[config.mk]
export PLATFORM = ihp-sg13g2
export DESIGN_NAME = barrel_shift_arbiter
export DESIGN_NICKNAME = d
export VERILOG_FILES = /design/src/rtl/bsa_pkg.sv /design/src/rtl/Barrel_Shifter.sv /design/src/rtl/rr_arbiter4.sv /design/src/rtl/barrel_shift_arbiter.sv
export SDC_FILE = /design/constraint.sdc
export NUM_CORES = 1
export LEC_CHECK = 0
export ABC_AREA = 0
export BUFFER_PORTS_ARGS = -buffer_cell sg13g2_buf_2
export CELL_PAD_IN_SITES_DETAIL_PLACEMENT = 2
export CELL_PAD_IN_SITES_GLOBAL_PLACEMENT = 2
export CORE_MARGIN = 25
export CORE_UTILIZATION = 31
export CTS_CLUSTER_SIZE = 8
export DETAILED_ROUTE_END_ITERATION = 12
export PLACE_DENSITY_LB_ADDON = 0.1
export RECOVER_POWER = 50
export REMOVE_ABC_BUFFERS = 1
export SYNTH_ARGS = -nofsm -noshare
export SYNTH_HDL_FRONTEND = slang
export SYNTH_SLANG_ARGS = --single-unit
[constraint.sdc]
create_clock -name clk -period 1.7 [get_ports clk]
set_clock_uncertainty 0.1 [all_clocks]
set_input_delay 0.34 -clock clk [delete_from_list [all_inputs] [get_ports clk]]
set_output_delay 0.34 -clock clk [all_outputs]
set_load 0.01 [all_outputs]
[src/rtl/bsa_pkg.sv]
// Shared constants, types and state encoding for barrel_shift_arbiter.
package bsa_pkg;
  localparam int NREQ = 4;
  localparam int W    = 8;
  localparam int NW   = 3;
  localparam int IDW  = 2;

  localparam logic DIR_LEFT  = 1'b1;
  localparam logic DIR_RIGHT = 1'b0;

  typedef enum logic {IDLE, FULL} state_e;

  typedef struct packed {
    logic [W-1:0]   data;
    logic [NW-1:0]  n;
    logic           lr;
    logic [IDW-1:0] id;
  } req_t;
endpackage

[src/rtl/Barrel_Shifter.sv]
// 8-bit rotator: Lr = 1 rotates left by n, Lr = 0 rotates right by n.
module Barrel_Shifter
  import bsa_pkg::*;
(
  output logic [W-1:0]  Out,
  input  logic [W-1:0]  In,
  input  logic [NW-1:0] n,
  input  logic          Lr
);
  logic [2*W-1:0] dbl;

  // Shifting a doubled copy makes the wrapped bits fall into the kept half.
  always_comb begin
    dbl = '0;
    Out = '0;
    if (Lr == DIR_LEFT) begin
      dbl = {In, In} << n;
      Out = dbl[2*W-1:W];
    end else begin
      dbl = {In, In} >> n;
      Out = dbl[W-1:0];
    end
  end
endmodule

[src/rtl/rr_arbiter4.sv]
// Combinational round-robin select: first valid index at or after ptr.
module rr_arbiter4
  import bsa_pkg::*;
(
  input  logic [NREQ-1:0] req_valid,
  input  logic [IDW-1:0]  ptr,
  output logic [NREQ-1:0] grant,
  output logic            found
);
  logic [IDW-1:0] idx;

  always_comb begin
    grant = '0;
    found = 1'b0;
    idx   = '0;
    for (int k = 0; k < NREQ; k++) begin
      idx = ptr + IDW'(k);
      if (!found && req_valid[idx]) begin
        grant[idx] = 1'b1;
        found      = 1'b1;
      end
    end
  end
endmodule

[src/rtl/barrel_shift_arbiter.sv]
// Four requesters share one Barrel_Shifter through a round-robin arbiter.
// Optional per-requester saturating accept counters under BSA_STATS_EN.
module barrel_shift_arbiter
  import bsa_pkg::*;
(
  input  logic              clk,
  input  logic              rst,
  input  logic [NREQ-1:0]   req_valid,
  output logic [NREQ-1:0]   req_ready,
  input  logic [NREQ*W-1:0] req_data,
  input  logic [NREQ*NW-1:0] req_n,
  input  logic [NREQ-1:0]   req_lr,
  output logic              resp_valid,
  input  logic              resp_ready,
  output logic [W-1:0]      resp_data,
  output logic [IDW-1:0]    resp_id
`ifdef BSA_STATS_EN
  ,
  output logic [NREQ*8-1:0] grant_cnt
`endif
);
  state_e state, nstate;
  logic [IDW-1:0] ptr;
  logic [NREQ-1:0] grant;
  logic found, go;
  logic [IDW-1:0] win;
  req_t hold;

  logic [NREQ-1:0][W-1:0]  data_a;
  logic [NREQ-1:0][NW-1:0] n_a;
  assign data_a = req_data;
  assign n_a    = req_n;

  rr_arbiter4 u_arb (
    .req_valid (req_valid),
    .ptr       (ptr),
    .grant     (grant),
    .found     (found)
  );

  always_comb begin
    win = '0;
    for (int i = 0; i < NREQ; i++)
      if (grant[i]) win = IDW'(i);
  end

  // A slot opens when empty or when the held result leaves this cycle.
  assign go = found && !rst && (state == IDLE || resp_ready);

  always_ff @(posedge clk) begin
    if (rst) state <= IDLE;
    else     state <= nstate;
  end

  always_comb begin
    nstate = state;
    case (state)
      IDLE:    if (go) nstate = FULL;
      FULL:    if (go) nstate = FULL;
               else if (resp_ready) nstate = IDLE;
      default: nstate = IDLE;
    endcase
  end

  always_comb begin
    req_ready  = go ? grant : '0;
    resp_valid = (state == FULL);
  end

  always_ff @(posedge clk) begin
    if (rst) begin
      hold <= '0;
      ptr  <= '0;
    end else if (go) begin
      hold <= '{data: data_a[win], n: n_a[win], lr: req_lr[win], id: win};
      ptr  <= win + IDW'(1);
    end
  end

  Barrel_Shifter u_bs (
    .Out (resp_data),
    .In  (hold.data),
    .n   (hold.n),
    .Lr  (hold.lr)
  );

  assign resp_id = hold.id;

`ifdef BSA_STATS_EN
  logic [NREQ-1:0][7:0] cnt;

  always_ff @(posedge clk) begin
    if (rst)
      cnt <= '0;
    else if (go && cnt[win] != 8'hFF)
      cnt[win] <= cnt[win] + 8'd1;
  end

  assign grant_cnt = cnt;
`endif
endmodule

Word-level counts from Yosys, hierarchy flattened:

Cells that the tools add are included.
W data, S select, Z words.

* bits in registers: 17
* bits in latches: 0
* bits in writable memories: 0
* memory bits (read-only): 0
* bits of input ports: 55
* output and inout bits: 15
* word-level logic and storage cells: 78
* memories kept: 0

* add/sub/neg operators: 4
* multiply operators: 0
* divide/modulo/power cells: 0
* order comparisons: 9
* eq/ne operators: 0
* shifts and indexed selects: 2
* muxes and demuxes: 39
* bitwise gates (word level): 4
* reductions and logical operators: 14

Operators by type and width (number)
* $mux W4: 5
* $mux W1: 17
* $bmux W8 S2: 1
* $mux W8: 2
* $shl A16 B3 Y16: 1
* $shr A16 B3 Y8: 1
* $lt A2 B3 Y1 const B: 5
* $or A4 B4 Y4: 3
* $bmux W1 S2: 5
* $logic_and A1 B1 Y1: 9
* $demux W1 S2: 4
* $ge A2 B1 Y1 const B: 4
* $bmux W3 S2: 1
* $add A2 B1 Y2 const B: 2
* $add A2 B2 Y2 const B: 2
* $logic_not A1 Y1: 4
* $mux W2: 2
* $mux W3: 1
* $pmux W1 S2: 1
* $logic_or A1 B1 Y1: 1
* $not A1 Y1: 1

Logic depth before layout (Yosys ltp):

Gate-level depths: netlist (run 1).

* depth in word-level cells: 17
* mapped depth: 8
* gate-level depth less buffers: 5

By module:

Synthesis (run 1) repeated with hierarchy kept, for this count alone.

* cell total of the unflattened synthesis: 201
* area total of the unflattened synthesis: 3220.5 µm²

By module, submodules not included
* barrel_shift_arbiter: instances 1, cells an instance 141, area each 2082.9 µm²
* Barrel_Shifter: instances 1, cells an instance 39, area each 938.0 µm²
* rr_arbiter4: instances 1, cells an instance 21, area each 199.5 µm²

Least setup slack after synthesis (run 1):

No wires, ideal clock.

* path type: in2out
* from: input req_valid[0]
* to: output req_ready[1]
* arrival: 1.074 ns
* required time: 1.260 ns
* setup slack: 0.186 ns
* stages on the path: 5
* buffers on the path: 2
* path through: buf_8 or2_1 a221oi_1 buf_2 and2_1

* word-level cells in the longest chain between the ends: 15
* elaborated cells between the ends (all ways): 28

RTL lines
* start, declared: RTL line barrel_shift_arbiter.sv:8 `input logic [NREQ-1:0] req_valid,`
* $bmux W1 S2: RTL line rr_arbiter4.sv:18 `if (!found && req_valid[idx]) begin`
* $mux W1 (not written as such): RTL line rr_arbiter4.sv:18
* $mux W1: RTL line rr_arbiter4.sv:18
* $logic_not A1 Y1: RTL line rr_arbiter4.sv:18
* $logic_and A1 B1 Y1: RTL line rr_arbiter4.sv:18
* $mux W1: RTL line rr_arbiter4.sv:18
* $logic_not A1 Y1: RTL line rr_arbiter4.sv:18
* $logic_and A1 B1 Y1: RTL line rr_arbiter4.sv:18
* $mux W1: RTL line rr_arbiter4.sv:18
* $logic_not A1 Y1: RTL line rr_arbiter4.sv:18
* $logic_and A1 B1 Y1: RTL line rr_arbiter4.sv:18
* $mux W1: RTL line rr_arbiter4.sv:18
* $logic_and A1 B1 Y1 (2 in series): RTL line barrel_shift_arbiter.sv:48 `assign go = found && !rst && (state == IDLE || resp_ready);`
* $mux W4 (*): RTL line barrel_shift_arbiter.sv:66 `req_ready = go ? grant : '0;`
* end, declared: RTL line barrel_shift_arbiter.sv:9 `output logic [NREQ-1:0] req_ready,`

Every way passes the cells marked *; elsewhere a longest branch is shown, timed or not. The select of a mux whose other input is x is not followed.

Worst setup path in the final report (run 1):

* from: register hold[4] (netlist name)
* to: output resp_data[0]

* word-level cells in the longest chain between the ends: 2
* elaborated cells between the ends (all ways): 3

RTL lines
* start, declared: RTL line barrel_shift_arbiter.sv:27 `req_t hold;`
* start signal, assigned: RTL line barrel_shift_arbiter.sv:75 `hold <= '{data: data_a[win], n: n_a[win], lr: req_lr[win], id: win};`
* $shr A16 B3 Y8 / $shl A16 B3 Y16 (equally long branches): RTL line Barrel_Shifter.sv:20, Barrel_Shifter.sv:17
* $mux W8 (*): RTL line Barrel_Shifter.sv:16 `if (Lr == DIR_LEFT) begin`
* end, declared: RTL line barrel_shift_arbiter.sv:15 `output logic [W-1:0] resp_data,`

Every way passes the cells marked *; elsewhere a longest branch is shown, timed or not.

==> results.tsv, run 1 <==
stage	metric	value	unit
status	status	complete, no violations	
detailed_routing	Iteration-0 DRC Markers	75	
timing	pins over their fanout limit	0	
detailed_routing	WL per Instance	29.8	um
timing	maximum frequency from static timing analysis	625	MHz
detailed_routing	Post-Route WL	8660	um
clocking	number of sinks driven by the clock tree	17	
clocking	number of buffers inserted to repair setup after CTS	0	
detailed_routing	1st-pass router iterations	4	
power_and_ir_drop	maximum vdd drop	0.00170	V
timing	RSZ-0062 raised after global routing	no	
job	max-cap check violation count	0	
timing	time the worst path needs with I/O delays and setup	1.60	ns
critical_path	delay-heaviest family, CP	multiplexers	
placement	port bufs	69	
grt	remaining global-route overflow	0	
floorplan	Die H	146	um
timing	remaining max-slew budget at the tightest pin	90.2	%
critical_path	worst-path cell chain	inv_1, buf_2, nor2_1, nor2_1, mux2_1, mux4_1, buf_2	
critical_path	kind of capture point of the worst setup path	output pin	
clocking	clock-pin slew reported for the worst setup and hold paths after clock tree synthesis	0.04	ns
placement	Placed Cells	283	
cells_and_area	NumNets Final	345	
clocking	insertion delay of the later-clocked pin in the worst-skew pair	0.19	ns
timing	actual transition at the worst max-transition pin	0.247	ns
critical_path	critical path class	reg2out	
yosys	warning count from the yosys run	1	
grt	antenna violations before repair	0	
critical_path	CP startpoint kind	register	
clocking	number of CTS-inserted buffers	5	
yosys	cell types with the largest area share after synthesis	sg13g2_dfrbpq_1 (29%), sg13g2_a221oi_1 (14%), sg13g2_mux4_1 (11%)	
clocking	CTS Root Cell	sg13g2_buf_4	
cells_and_area	number of antenna cells inserted	0	
power_and_ir_drop	Power Density	363	nW/um^2
timing	Final period util	94.1	%
clocking	clock tree from TritonCTS	done	
detailed_routing	antenna-violating nets left	0	
timing	setup TNS after final layout	0	ns
critical_path	crit-path max cell delay	0.20	ns
grt	maximum number of pins on one net before global-route repair	9	
detailed_routing	Vias/cell	5.69	
floorplan	horizontal die dimension	146	um
timing	Finish-stage setup viols	0	
power_and_ir_drop	Leakage Power	336	nW
yosys	number of synthesized register bits	17	
timing	hold violation count in the final report	0	
yosys	cells after synthesis	195	
cells_and_area	count of fill cells added during filler insertion	658	
yosys	Synth Cell Area	2860	sq um
clocking	H-tree level count	2	
grt	number of global-route vias before repair	1945	
floorplan	core area	9030	sq um
cells_and_area	Finished Core Util	41.2	%
timing	Final Slew Violations	0	
yosys	Post-Synthesis Mean Instance Area	14.7	sq um
critical_path	Worst Path Required	1.26	ns
critical_path	master of the slowest instance on the critical path	sg13g2_mux4_1	
cells_and_area	area grow syn2layout	30.0	%
floorplan	Tapcells	0	
clocking	CTS max path bufs	2	
floorplan	area of the die	21300	sq um
critical_path	number of buffers and inverters on the critical path	3	
critical_path	peak fanout along the critical path	8	
floorplan	Core Rows	25	
cells_and_area	non-filler instance count after layout	291	
critical_path	arrival time at the worst endpoint	1.16	ns
yosys	fraction of synthesized cell area taken by the top area cell type	29.1	%
min_path	Hold/Removal Path Class	reg2reg	
detailed_routing	via count	1655	
grt	global-route wire length before repair	13300	um
placement	half-perimeter wire length of the detailed placement result	7580	um
clocking	# hold bufs at CTS	0	
yosys	library cell with the largest summed area after synthesis	sg13g2_dfrbpq_1	
placement	RD Place Congestion	0.501	
grt	gr usage total	5.48	%
detailed_routing	Remaining DRCs	0	
cells_and_area	fraction of final layout cells with drive strength greater than 1	26.8	%
floorplan	top-level port count	70	
floorplan	starting density of the core	31.7	%
yosys	sequential share of the synthesized area	29.1	%
yosys	number of distinct library cells after synthesis	24	
[worst reg2reg max path, stage by stage (launching register included)]
cell and delay (ns):
sg13g2_dfrbpq_1 0.20, sg13g2_buf_1 0.15, sg13g2_a21o_1 0.14, sg13g2_a221oi_1 0.19
sg13g2_buf_1 0.21, sg13g2_a221oi_1 0.13, sg13g2_a221oi_1 0.14
[sequential cells by signal, indices dropped and copies added (netlist names)]
signal	cells
ptr	2
resp_valid	1
resp_id	2
hold	12
[path summary, 6_finish.rpt]
path | startpoint | endpoint | slack (ns) | cells after the start
worst max-delay path | hold[4] | resp_data[0] | 0.1 | 7
worst min-delay path | resp_id[0] | resp_id[0] | 0.21 | 2
worst max register to register | ptr[1] | hold[2] | 0.30 | 6
worst min register to register | resp_id[0] | resp_id[0] | 0.21 | 2
[cells in the mapped netlist, drive strengths merged]
library cell   n
buf           19
nor2b          4
inv           16
nand4          1
or2            2
dfrbpq        17
mux4           8
a22oi         12
a221oi        27
o21ai          5
or3            1
and3           1
a21o           2
tiehi          1
nand2          5
nor3           3
a21oi          9
mux2          16
nand3          1
and2           4
nor2          37
nand2b         4
[stage by stage]
stage	cell area, sq um	worst slack, ns	hold WS [ns]	total power, mW
2_1_floorplan	2820	-0.265	0.184	0.933
3_3_place_gp	3620	0.0778	0.193	1.13
3_5_place_dp	3620	0.0799	0.198	1.14
4_1_cts	3710	0.0403	0.203	1.37
5_1_grt	3720	0.00795	0.239	1.44
6_report	3720	0.0995	0.206	1.35
[final cells by class]
type,instances,area [sq um],area share (%)
Multi-Input combinational cell,142,1790,48.0
Sequential cell,17,833,22.4
Timing Repair Buffer,91,800,21.5
Tie cell,17,123,3.32
Inverter,16,88.9,2.39
Clock buffer,5,72.6,1.95
Clock inverter,3,16.3,0.439
[logic make-up after synthesis]
group / synth area share [%]
flip-flops: 29.1
multiplexers: 20.8
other: 0.254
AO/OA/AOI/OAI: 23.6
AND/OR/NAND/NOR: 17.6
buffers and inverters: 8.63
[per-layer routing]
| layer | track usage [%] | wire [um] | vias up | share of wire [%] |
|---|---|---|---|---|
| Metal4 | 0 | 23 | 0 | 0.27 |
| Metal2 | 15.9 | 5650 | 725 | 65 |
| Metal5 | 0 | 0 | - | 0 |
| Metal1 | - | - | 920 | - |
| Metal3 | 7.05 | 2990 | 10 | 35 |
[cell usage in the layout (no fill, tap or decap)]
master,n
sg13g2_tiehi,17
sg13g2_a21o_1,2
sg13g2_buf_2,68
sg13g2_a21oi_1,9
sg13g2_a221oi_1,27
sg13g2_nand2b_1,4
sg13g2_and2_1,4
sg13g2_o21ai_1,5
sg13g2_or2_1,2
sg13g2_nor3_1,3
sg13g2_nor2_2,3
sg13g2_buf_4,5
sg13g2_dfrbpq_1,17
sg13g2_nand4_1,1
sg13g2_and3_1,1
sg13g2_nand2_1,5
sg13g2_or3_1,1
sg13g2_nand3_1,1
sg13g2_nor2_1,34
sg13g2_mux2_1,16
sg13g2_buf_8,1
sg13g2_buf_1,22
sg13g2_a22oi_1,12
sg13g2_mux4_1,8
sg13g2_inv_2,1
sg13g2_inv_1,18
sg13g2_nor2b_1,4
[repair_timing]
action	in CTS	in global routing
gates resized for setup	0	6
endpoints found under the hold margin	0	0
setup endpoints to repair	0	8
[power breakdown]
| group | switching, mW | total (mW) | internal, mW |
|---|---|---|---|
| clock | 0.109 | 0.223 | 0.114 |
| combinational | 0.247 | 0.510 | 0.263 |
| sequential | 0.0268 | 0.618 | 0.591 |
| total | 0.383 | 1.35 | 0.968 |
No activity file was read; power rests on OpenSTA's default activity.
==> run 2: changes to the inputs <==
==> constraint.sdc (replaced) <==
create_clock -name clk -period 1.6 [get_ports clk]
set_clock_uncertainty 0.1 [all_clocks]
set_input_delay 0.32 -clock clk [delete_from_list [all_inputs] [get_ports clk]]
set_output_delay 0.32 -clock clk [all_outputs]
set_load 0.01 [all_outputs]
==> results.tsv, run 2 (synthesized netlist as in run 1, its figures left out) <==
stage	metric	value	unit	change
detailed_routing	WL per Instance	30.1	um	+1.0%
cells_and_area	area of combinational cells with multiple inputs	1870	sq um	+5.0%
detailed_routing	via count	1660		+0.30%
timing	time the worst path needs with I/O delays and setup	1.51	ns	
clocking	number of sinks driven by the clock tree	17		unchanged
clocking	CTS max path bufs	2		unchanged
timing	Finish-stage setup viols	0		unchanged
detailed_routing	Iteration-0 DRC Markers	89		+19%
critical_path	peak fanout along the critical path	8		unchanged
critical_path	kind of capture point of the worst setup path	output pin		
floorplan	starting density of the core	31.7	%	unchanged
power_and_ir_drop	clock power share	15.7	%	-0.8 points
critical_path	Crit Reg-Reg Endpoint	hold[3]		
cells_and_area	Finished Core Util	42.5	%	+1.3 points
cells_and_area	count of fill cells added during filler insertion	649		-1.4%
cells_and_area	number of flip-flops under the largest register name	12		unchanged
power_and_ir_drop	part of the power in combinational logic	39.2	%	+1.5 points
critical_path	critical path class	reg2out		
power_and_ir_drop	maximum vdd drop	0.00439	V	+160%
detailed_routing	1st-pass router iterations	4		unchanged
critical_path	arrival time at the worst endpoint	1.09	ns	-0.07 ns
timing	setup TNS after final layout	0	ns	unchanged
grt	gr usage total	5.53	%	+0.056 points
placement	half-perimeter wire length of the detailed placement result	7660	um	+1.0%
timing	Final Slew Violations	0		unchanged
min_path	Worst Hold Path EP	resp_id[0]		
timing	actual transition at the worst max-transition pin	0.216	ns	-0.0312 ns
clocking	number of CTS-inserted buffers	5		unchanged
placement	RD Place Congestion	0.497		-0.76%
power_and_ir_drop	switching share of power	28.6	%	+0.30 points
timing	maximum frequency from static timing analysis	662	MHz	
floorplan	Tapcells	0		unchanged
cells_and_area	Sequential Area	835	sq um	+0.22%
cells_and_area	number of antenna cells inserted	0		unchanged
timing	Final period util	94.4	%	
min_path	Worst Min Path Start	resp_id[0]		
min_path	hold-critical path depth	2		unchanged
power_and_ir_drop	Leakage Power	332	nW	-1.2%
floorplan	horizontal die dimension	146	um	unchanged
cells_and_area	area grow syn2layout	34.1	%	
critical_path	Worst Path Required	1.18	ns	-0.08 ns
clocking	clock-pin slew reported for the worst setup and hold paths after clock tree synthesis	0.04	ns	about the same
cells_and_area	fraction of final layout cells with drive strength greater than 1	34.9	%	+8.1 points
floorplan	Core Rows	25		unchanged
placement	port bufs	69		unchanged
cells_and_area	NumNets Final	346		+0.29%
timing	remaining max-slew budget at the tightest pin	91.4	%	+1.2 points
timing	RSZ-0062 raised after global routing	no		
detailed_routing	Remaining DRCs	0		unchanged
placement	Placed Cells	284		+0.35%
detailed_routing	Post-Route WL	8780	um	+1.4%
cells_and_area	non-filler instance count after layout	292		+0.34%
floorplan	top-level port count	70		unchanged
power_and_ir_drop	part of the total power dissipated in sequential elements	45.0	%	-0.8 points
timing	hold violation count in the final report	0		unchanged
cells_and_area	top library cells by usage in the layout, fill and taps aside	sg13g2_buf_2 (65), sg13g2_a221oi_1 (27), sg13g2_nor2_2 (26)		
power_and_ir_drop	cell-internal power	1.05	mW	+8.1%
status	status	complete, no violations		
power_and_ir_drop	Switch Pwr	420	uW	+9.7%
timing	pins over their fanout limit	0		unchanged
critical_path	register-to-register setup slack	0.25	ns	-0.05 ns
grt	global-route wire length before repair	13200	um	-0.17%
min_path	Hold/Removal Path Class	reg2reg		
grt	maximum number of pins on one net before global-route repair	9		unchanged
detailed_routing	antenna-violating nets left	0		unchanged
grt	number of global-route vias before repair	1931		-0.72%
critical_path	CP startpoint kind	register		
floorplan	area of the die	21300	sq um	unchanged
floorplan	Die H	146	um	unchanged
clocking	insertion delay of the later-clocked pin in the worst-skew pair	0.19	ns	about the same
clocking	clock tree from TritonCTS	done		
floorplan	core area	9030	sq um	unchanged
clocking	# hold bufs at CTS	0		unchanged
grt	antenna violations before repair	0		unchanged
critical_path	worst reg2reg path startpoint	ptr[1]		
critical_path	number of cells traversed by the worst register-to-register path	7		+1
grt	remaining global-route overflow	0		unchanged
clocking	CTS Root Cell	sg13g2_buf_4		
cells_and_area	most common library cell in the layout ignoring fill and taps	sg13g2_buf_2		
power_and_ir_drop	Power Density	382	nW/um^2	+5.3%
clocking	H-tree level count	2		unchanged
detailed_routing	Vias/cell	5.68		about the same
cells_and_area	register with the highest flop count	hold		
job	max-cap check violation count	0		unchanged
clocking	number of buffers inserted to repair setup after CTS	0		unchanged
timing	Hold Worst Slack	0.207	ns	+0.00151 ns
-- run 2: cell types whose count changed in the layout (fill, tap and decap cells not counted), moves of 2 or more --
cell | before | now
sg13g2_nor2_1 | 34 | 11
sg13g2_nor2_2 | 3 | 26
sg13g2_buf_2 | 68 | 65
sg13g2_buf_1 | 22 | 24
-- run 2: how the worst max path moves through the flow --
stage	from	depth (start not counted)	endpoint
after CTS	hold[4]	7	resp_data[2]
after global routing	hold[4]	7	resp_data[5]
after global placement	req_valid[2]	7	hold[5]
final	hold[3]	5	resp_data[5]
after floorplan	req_valid[3]	4	req_ready[0]
after detailed placement	req_valid[3]	7	hold[4]
-- run 2: layout make-up --
class	count	area share (%)
Multi-Input combinational cell	142	48.9
Sequential cell	17	21.8
Timing Repair Buffer	92	21.5
Tie cell	17	3.22
Inverter	16	2.32
Clock buffer	5	1.89
Clock inverter	3	0.426
-- run 2: worst max-delay path, stage by stage (launching register included) --
cell,delay [ns]
sg13g2_dfrbpq_1,0.18
sg13g2_inv_1,0.09
sg13g2_buf_4,0.16
sg13g2_mux2_1,0.18
sg13g2_mux4_1,0.20
sg13g2_buf_2,0.09
-- run 2: what timing repair did --
item                       4_1_cts  5_1_grt
pin swaps                        0        4
resized for setup                6       30
gates cloned                     0        0
setup endpoints to repair        8        9
-- run 2: layer usage --
layer | GRT usage, % | routed length [um] | vias to the layer above | share of wire [%]
Metal1 | - | - | 924 | -
Metal2 | 15.8 | 5720 | 722 | 65
Metal3 | 7.37 | 3020 | 14 | 34
Metal4 | 0 | 37 | 0 | 0.42
Metal5 | 0 | 0 | - | 0
-- run 2: per-stage QoR --
step                      worst slack, ns  instance area, sq um  power, mW
after global routing               0.0138                  3840       1.57
after floorplan                    -0.325                  2820      0.991
after detailed placement           0.0816                  3610       1.21
final                              0.0900                  3840       1.47
after CTS                          0.0320                  3720       1.45
after global placement              0.116                  3610       1.20
-- run 2: power by group through the flow --
stage	clock network, mW	registers, mW	logic, mW
floorplan	0	0.663	0.328
CTS	0.241	0.655	0.555
detailed placement	0	0.661	0.549
global route	0.260	0.665	0.640
finish	0.231	0.660	0.575
global placement	0	0.660	0.539
==> run 3: changes to the inputs <==
--- a/config.mk
+++ b/config.mk
@@ -13,6 +13,7 @@
 export CORE_UTILIZATION = 31
 export CTS_CLUSTER_SIZE = 8
 export DETAILED_ROUTE_END_ITERATION = 12
+export MAX_ROUTING_LAYER = Metal4
 export PLACE_DENSITY_LB_ADDON = 0.1
 export RECOVER_POWER = 50
 export REMOVE_ABC_BUFFERS = 1
==> results.tsv, run 3 (synthesized netlist as in run 1, its figures left out) <==
stage	metric	value	unit	change
placement	DP Area	3610	sq um	unchanged
critical_path	CP startpoint kind	register		
min_path	Hold/Removal Path Class	reg2reg		
timing	time the worst path needs with I/O delays and setup	1.51	ns	-0.000349 ns
critical_path	crit-path max cell delay	0.20	ns	about the same
floorplan	horizontal die dimension	146	um	unchanged
job	max-cap check violation count	0		unchanged
clocking	number of CTS-inserted buffers	5		unchanged
critical_path	arrival time at the worst endpoint	1.09	ns	about the same
clocking	clock tree from TritonCTS	done		
power_and_ir_drop	Leakage Power	332	nW	unchanged
clocking	CTS Root Cell	sg13g2_buf_4		
timing	maximum frequency from static timing analysis	662	MHz	about the same
floorplan	top-level port count	70		unchanged
timing	remaining max-slew budget at the tightest pin	91.4	%	about the same
grt	remaining global-route overflow	0		unchanged
critical_path	Worst Path Required	1.18	ns	about the same
cells_and_area	area of combinational cells with multiple inputs	1870	sq um	unchanged
grt	global-route wire length before repair	13300	um	+0.54%
cells_and_area	number of antenna cells inserted	0		unchanged
critical_path	kind of capture point of the worst setup path	output pin		
cells_and_area	number of flip-flops under the largest register name	12		unchanged
grt	gr usage total	7.69	%	+2.2 points
cells_and_area	most common library cell in the layout ignoring fill and taps	sg13g2_buf_2		
detailed_routing	Iteration-0 DRC Markers	87		-2.2%
placement	RD Place Congestion	0.613		+23%
cells_and_area	count of fill cells added during filler insertion	649		unchanged
critical_path	master of the slowest instance on the critical path	sg13g2_mux4_1		
critical_path	delay-heaviest family, CP	multiplexers		
status	status	complete, no violations		
detailed_routing	1st-pass router iterations	4		unchanged
power_and_ir_drop	Power Density	382	nW/um^2	about the same
critical_path	register-to-register setup slack	0.24	ns	about the same
timing	RSZ-0062 raised after global routing	no		
floorplan	Die H	146	um	unchanged
timing	pins over their fanout limit	0		unchanged
cells_and_area	fraction of final layout cells with drive strength greater than 1	34.9	%	unchanged
clocking	clock-pin slew reported for the worst setup and hold paths after clock tree synthesis	0.04	ns	about the same
placement	half-perimeter wire length of the detailed placement result	7660	um	unchanged
cells_and_area	cell area after layout	3840	sq um	unchanged
floorplan	starting density of the core	31.7	%	unchanged
critical_path	peak fanout along the critical path	8		unchanged
critical_path	worst-path cell chain	inv_1, buf_4, mux2_1, mux4_1, buf_2		
grt	number of global-route vias before repair	1939		+0.41%
floorplan	core area	9030	sq um	unchanged
detailed_routing	Post-Route WL	8820	um	+0.43%
cells_and_area	top library cells by usage in the layout, fill and taps aside	sg13g2_buf_2 (65), sg13g2_a221oi_1 (27), sg13g2_nor2_2 (26)		
cells_and_area	NumNets Final	346		unchanged
placement	port bufs	69		unchanged
detailed_routing	Vias/cell	5.76		+1.3%
timing	Finish-stage setup viols	0		unchanged
clocking	number of sinks driven by the clock tree	17		unchanged
power_and_ir_drop	maximum vdd drop	0.00439	V	about the same
detailed_routing	WL per Instance	30.2	um	+0.43%
clocking	# hold bufs at CTS	0		unchanged
cells_and_area	area grow syn2layout	34.1	%	unchanged
grt	maximum number of pins on one net before global-route repair	9		unchanged
clocking	H-tree level count	2		unchanged
clocking	CTS max path bufs	2		unchanged
timing	actual transition at the worst max-transition pin	0.216	ns	+0.000351 ns
floorplan	area of the die	21300	sq um	unchanged
timing	hold violation count in the final report	0		unchanged
clocking	insertion delay of the later-clocked pin in the worst-skew pair	0.19	ns	about the same
power_and_ir_drop	Tot Pwr	1.47	mW	about the same
detailed_routing	antenna-violating nets left	0		unchanged
cells_and_area	register with the highest flop count	hold		
detailed_routing	Remaining DRCs	0		unchanged
timing	Final period util	94.4	%	about the same
timing	Final Slew Violations	0		unchanged
cells_and_area	Sequential Area	835	sq um	unchanged
critical_path	number of buffers and inverters on the critical path	3		unchanged
grt	antenna violations before repair	0		unchanged
detailed_routing	via count	1681		+1.3%
floorplan	Tapcells	0		unchanged
critical_path	critical path class	reg2out		
floorplan	Core Rows	25		unchanged
==> run 3: cell counts in the layout (fill, tap and decap cells not counted) <==
No cell type changed its count.
==> run 3: worst reg2reg max path: stages (launching register included) <==
cell	delay (ns)
sg13g2_dfrbpq_1	0.23
sg13g2_buf_1	0.14
sg13g2_nor2_1	0.08
sg13g2_a221oi_1	0.08
sg13g2_nor2b_1	0.13
sg13g2_buf_1	0.20
sg13g2_a22oi_1	0.12
sg13g2_a221oi_1	0.15
==> run 3: worst paths after layout <==
kind	from	end	depth (start not counted)
setup / recovery	hold[3]	resp_data[5]	5
hold / removal	resp_id[0]	resp_id[0]	2
setup reg to reg	ptr[1]	hold[3]	7
hold reg to reg	resp_id[0]	resp_id[0]	2
==> run 3: what timing repair did <==
action | in CTS | in global routing
gates cloned | 0 | 0
gates resized for setup | 6 | 30
pin swaps | 0 | 4
endpoints found under the setup margin | 8 | 9
setup buffers | 0 | 0
==> run 3: layout make-up <==
cell class / count / share of cell area (%)
multi-input combinational: 142 / 48.9
sequential: 17 / 21.8
timing repair buffer: 92 / 21.5
tie: 17 / 3.22
inverter: 16 / 2.32
clock buffer: 5 / 1.89
clock inverter: 3 / 0.426
==> run 3: where the power goes <==
part	internal, mW	total, mW	switching [mW]
Combinational	0.296	0.576	0.280
Clock	0.120	0.230	0.110
Sequential	0.629	0.660	0.0306
==> run 3: through the flow <==
step	utilization (%)	hold WS [ns]	instances	TNS [ns]	setup slack (ns)
final	42.5	0.207	292	0	0.0904
after global routing	42.5	0.227	292	0	0.0138
after CTS	41.2	0.183	292	0	0.0320
after detailed placement	40.0	0.199	284	0	0.0816
after global placement	40.0	0.197	284	0	0.116
after floorplan	-	0.184	192	-2.80	-0.325
==> run 3: routing by layer <==
| layer | vias to the layer above | routed length [um] | part of all wire [%] | GRT usage [%] |
|---|---|---|---|---|
| Metal1 | 924 | - | - | - |
| Metal2 | 745 | 5710 | 65 | 15.8 |
| Metal3 | 12 | 3060 | 35 | 7.37 |
| Metal4 | 0 | 49 | 0.56 | 0 |
| Metal5 | - | 0 | 0 | - |
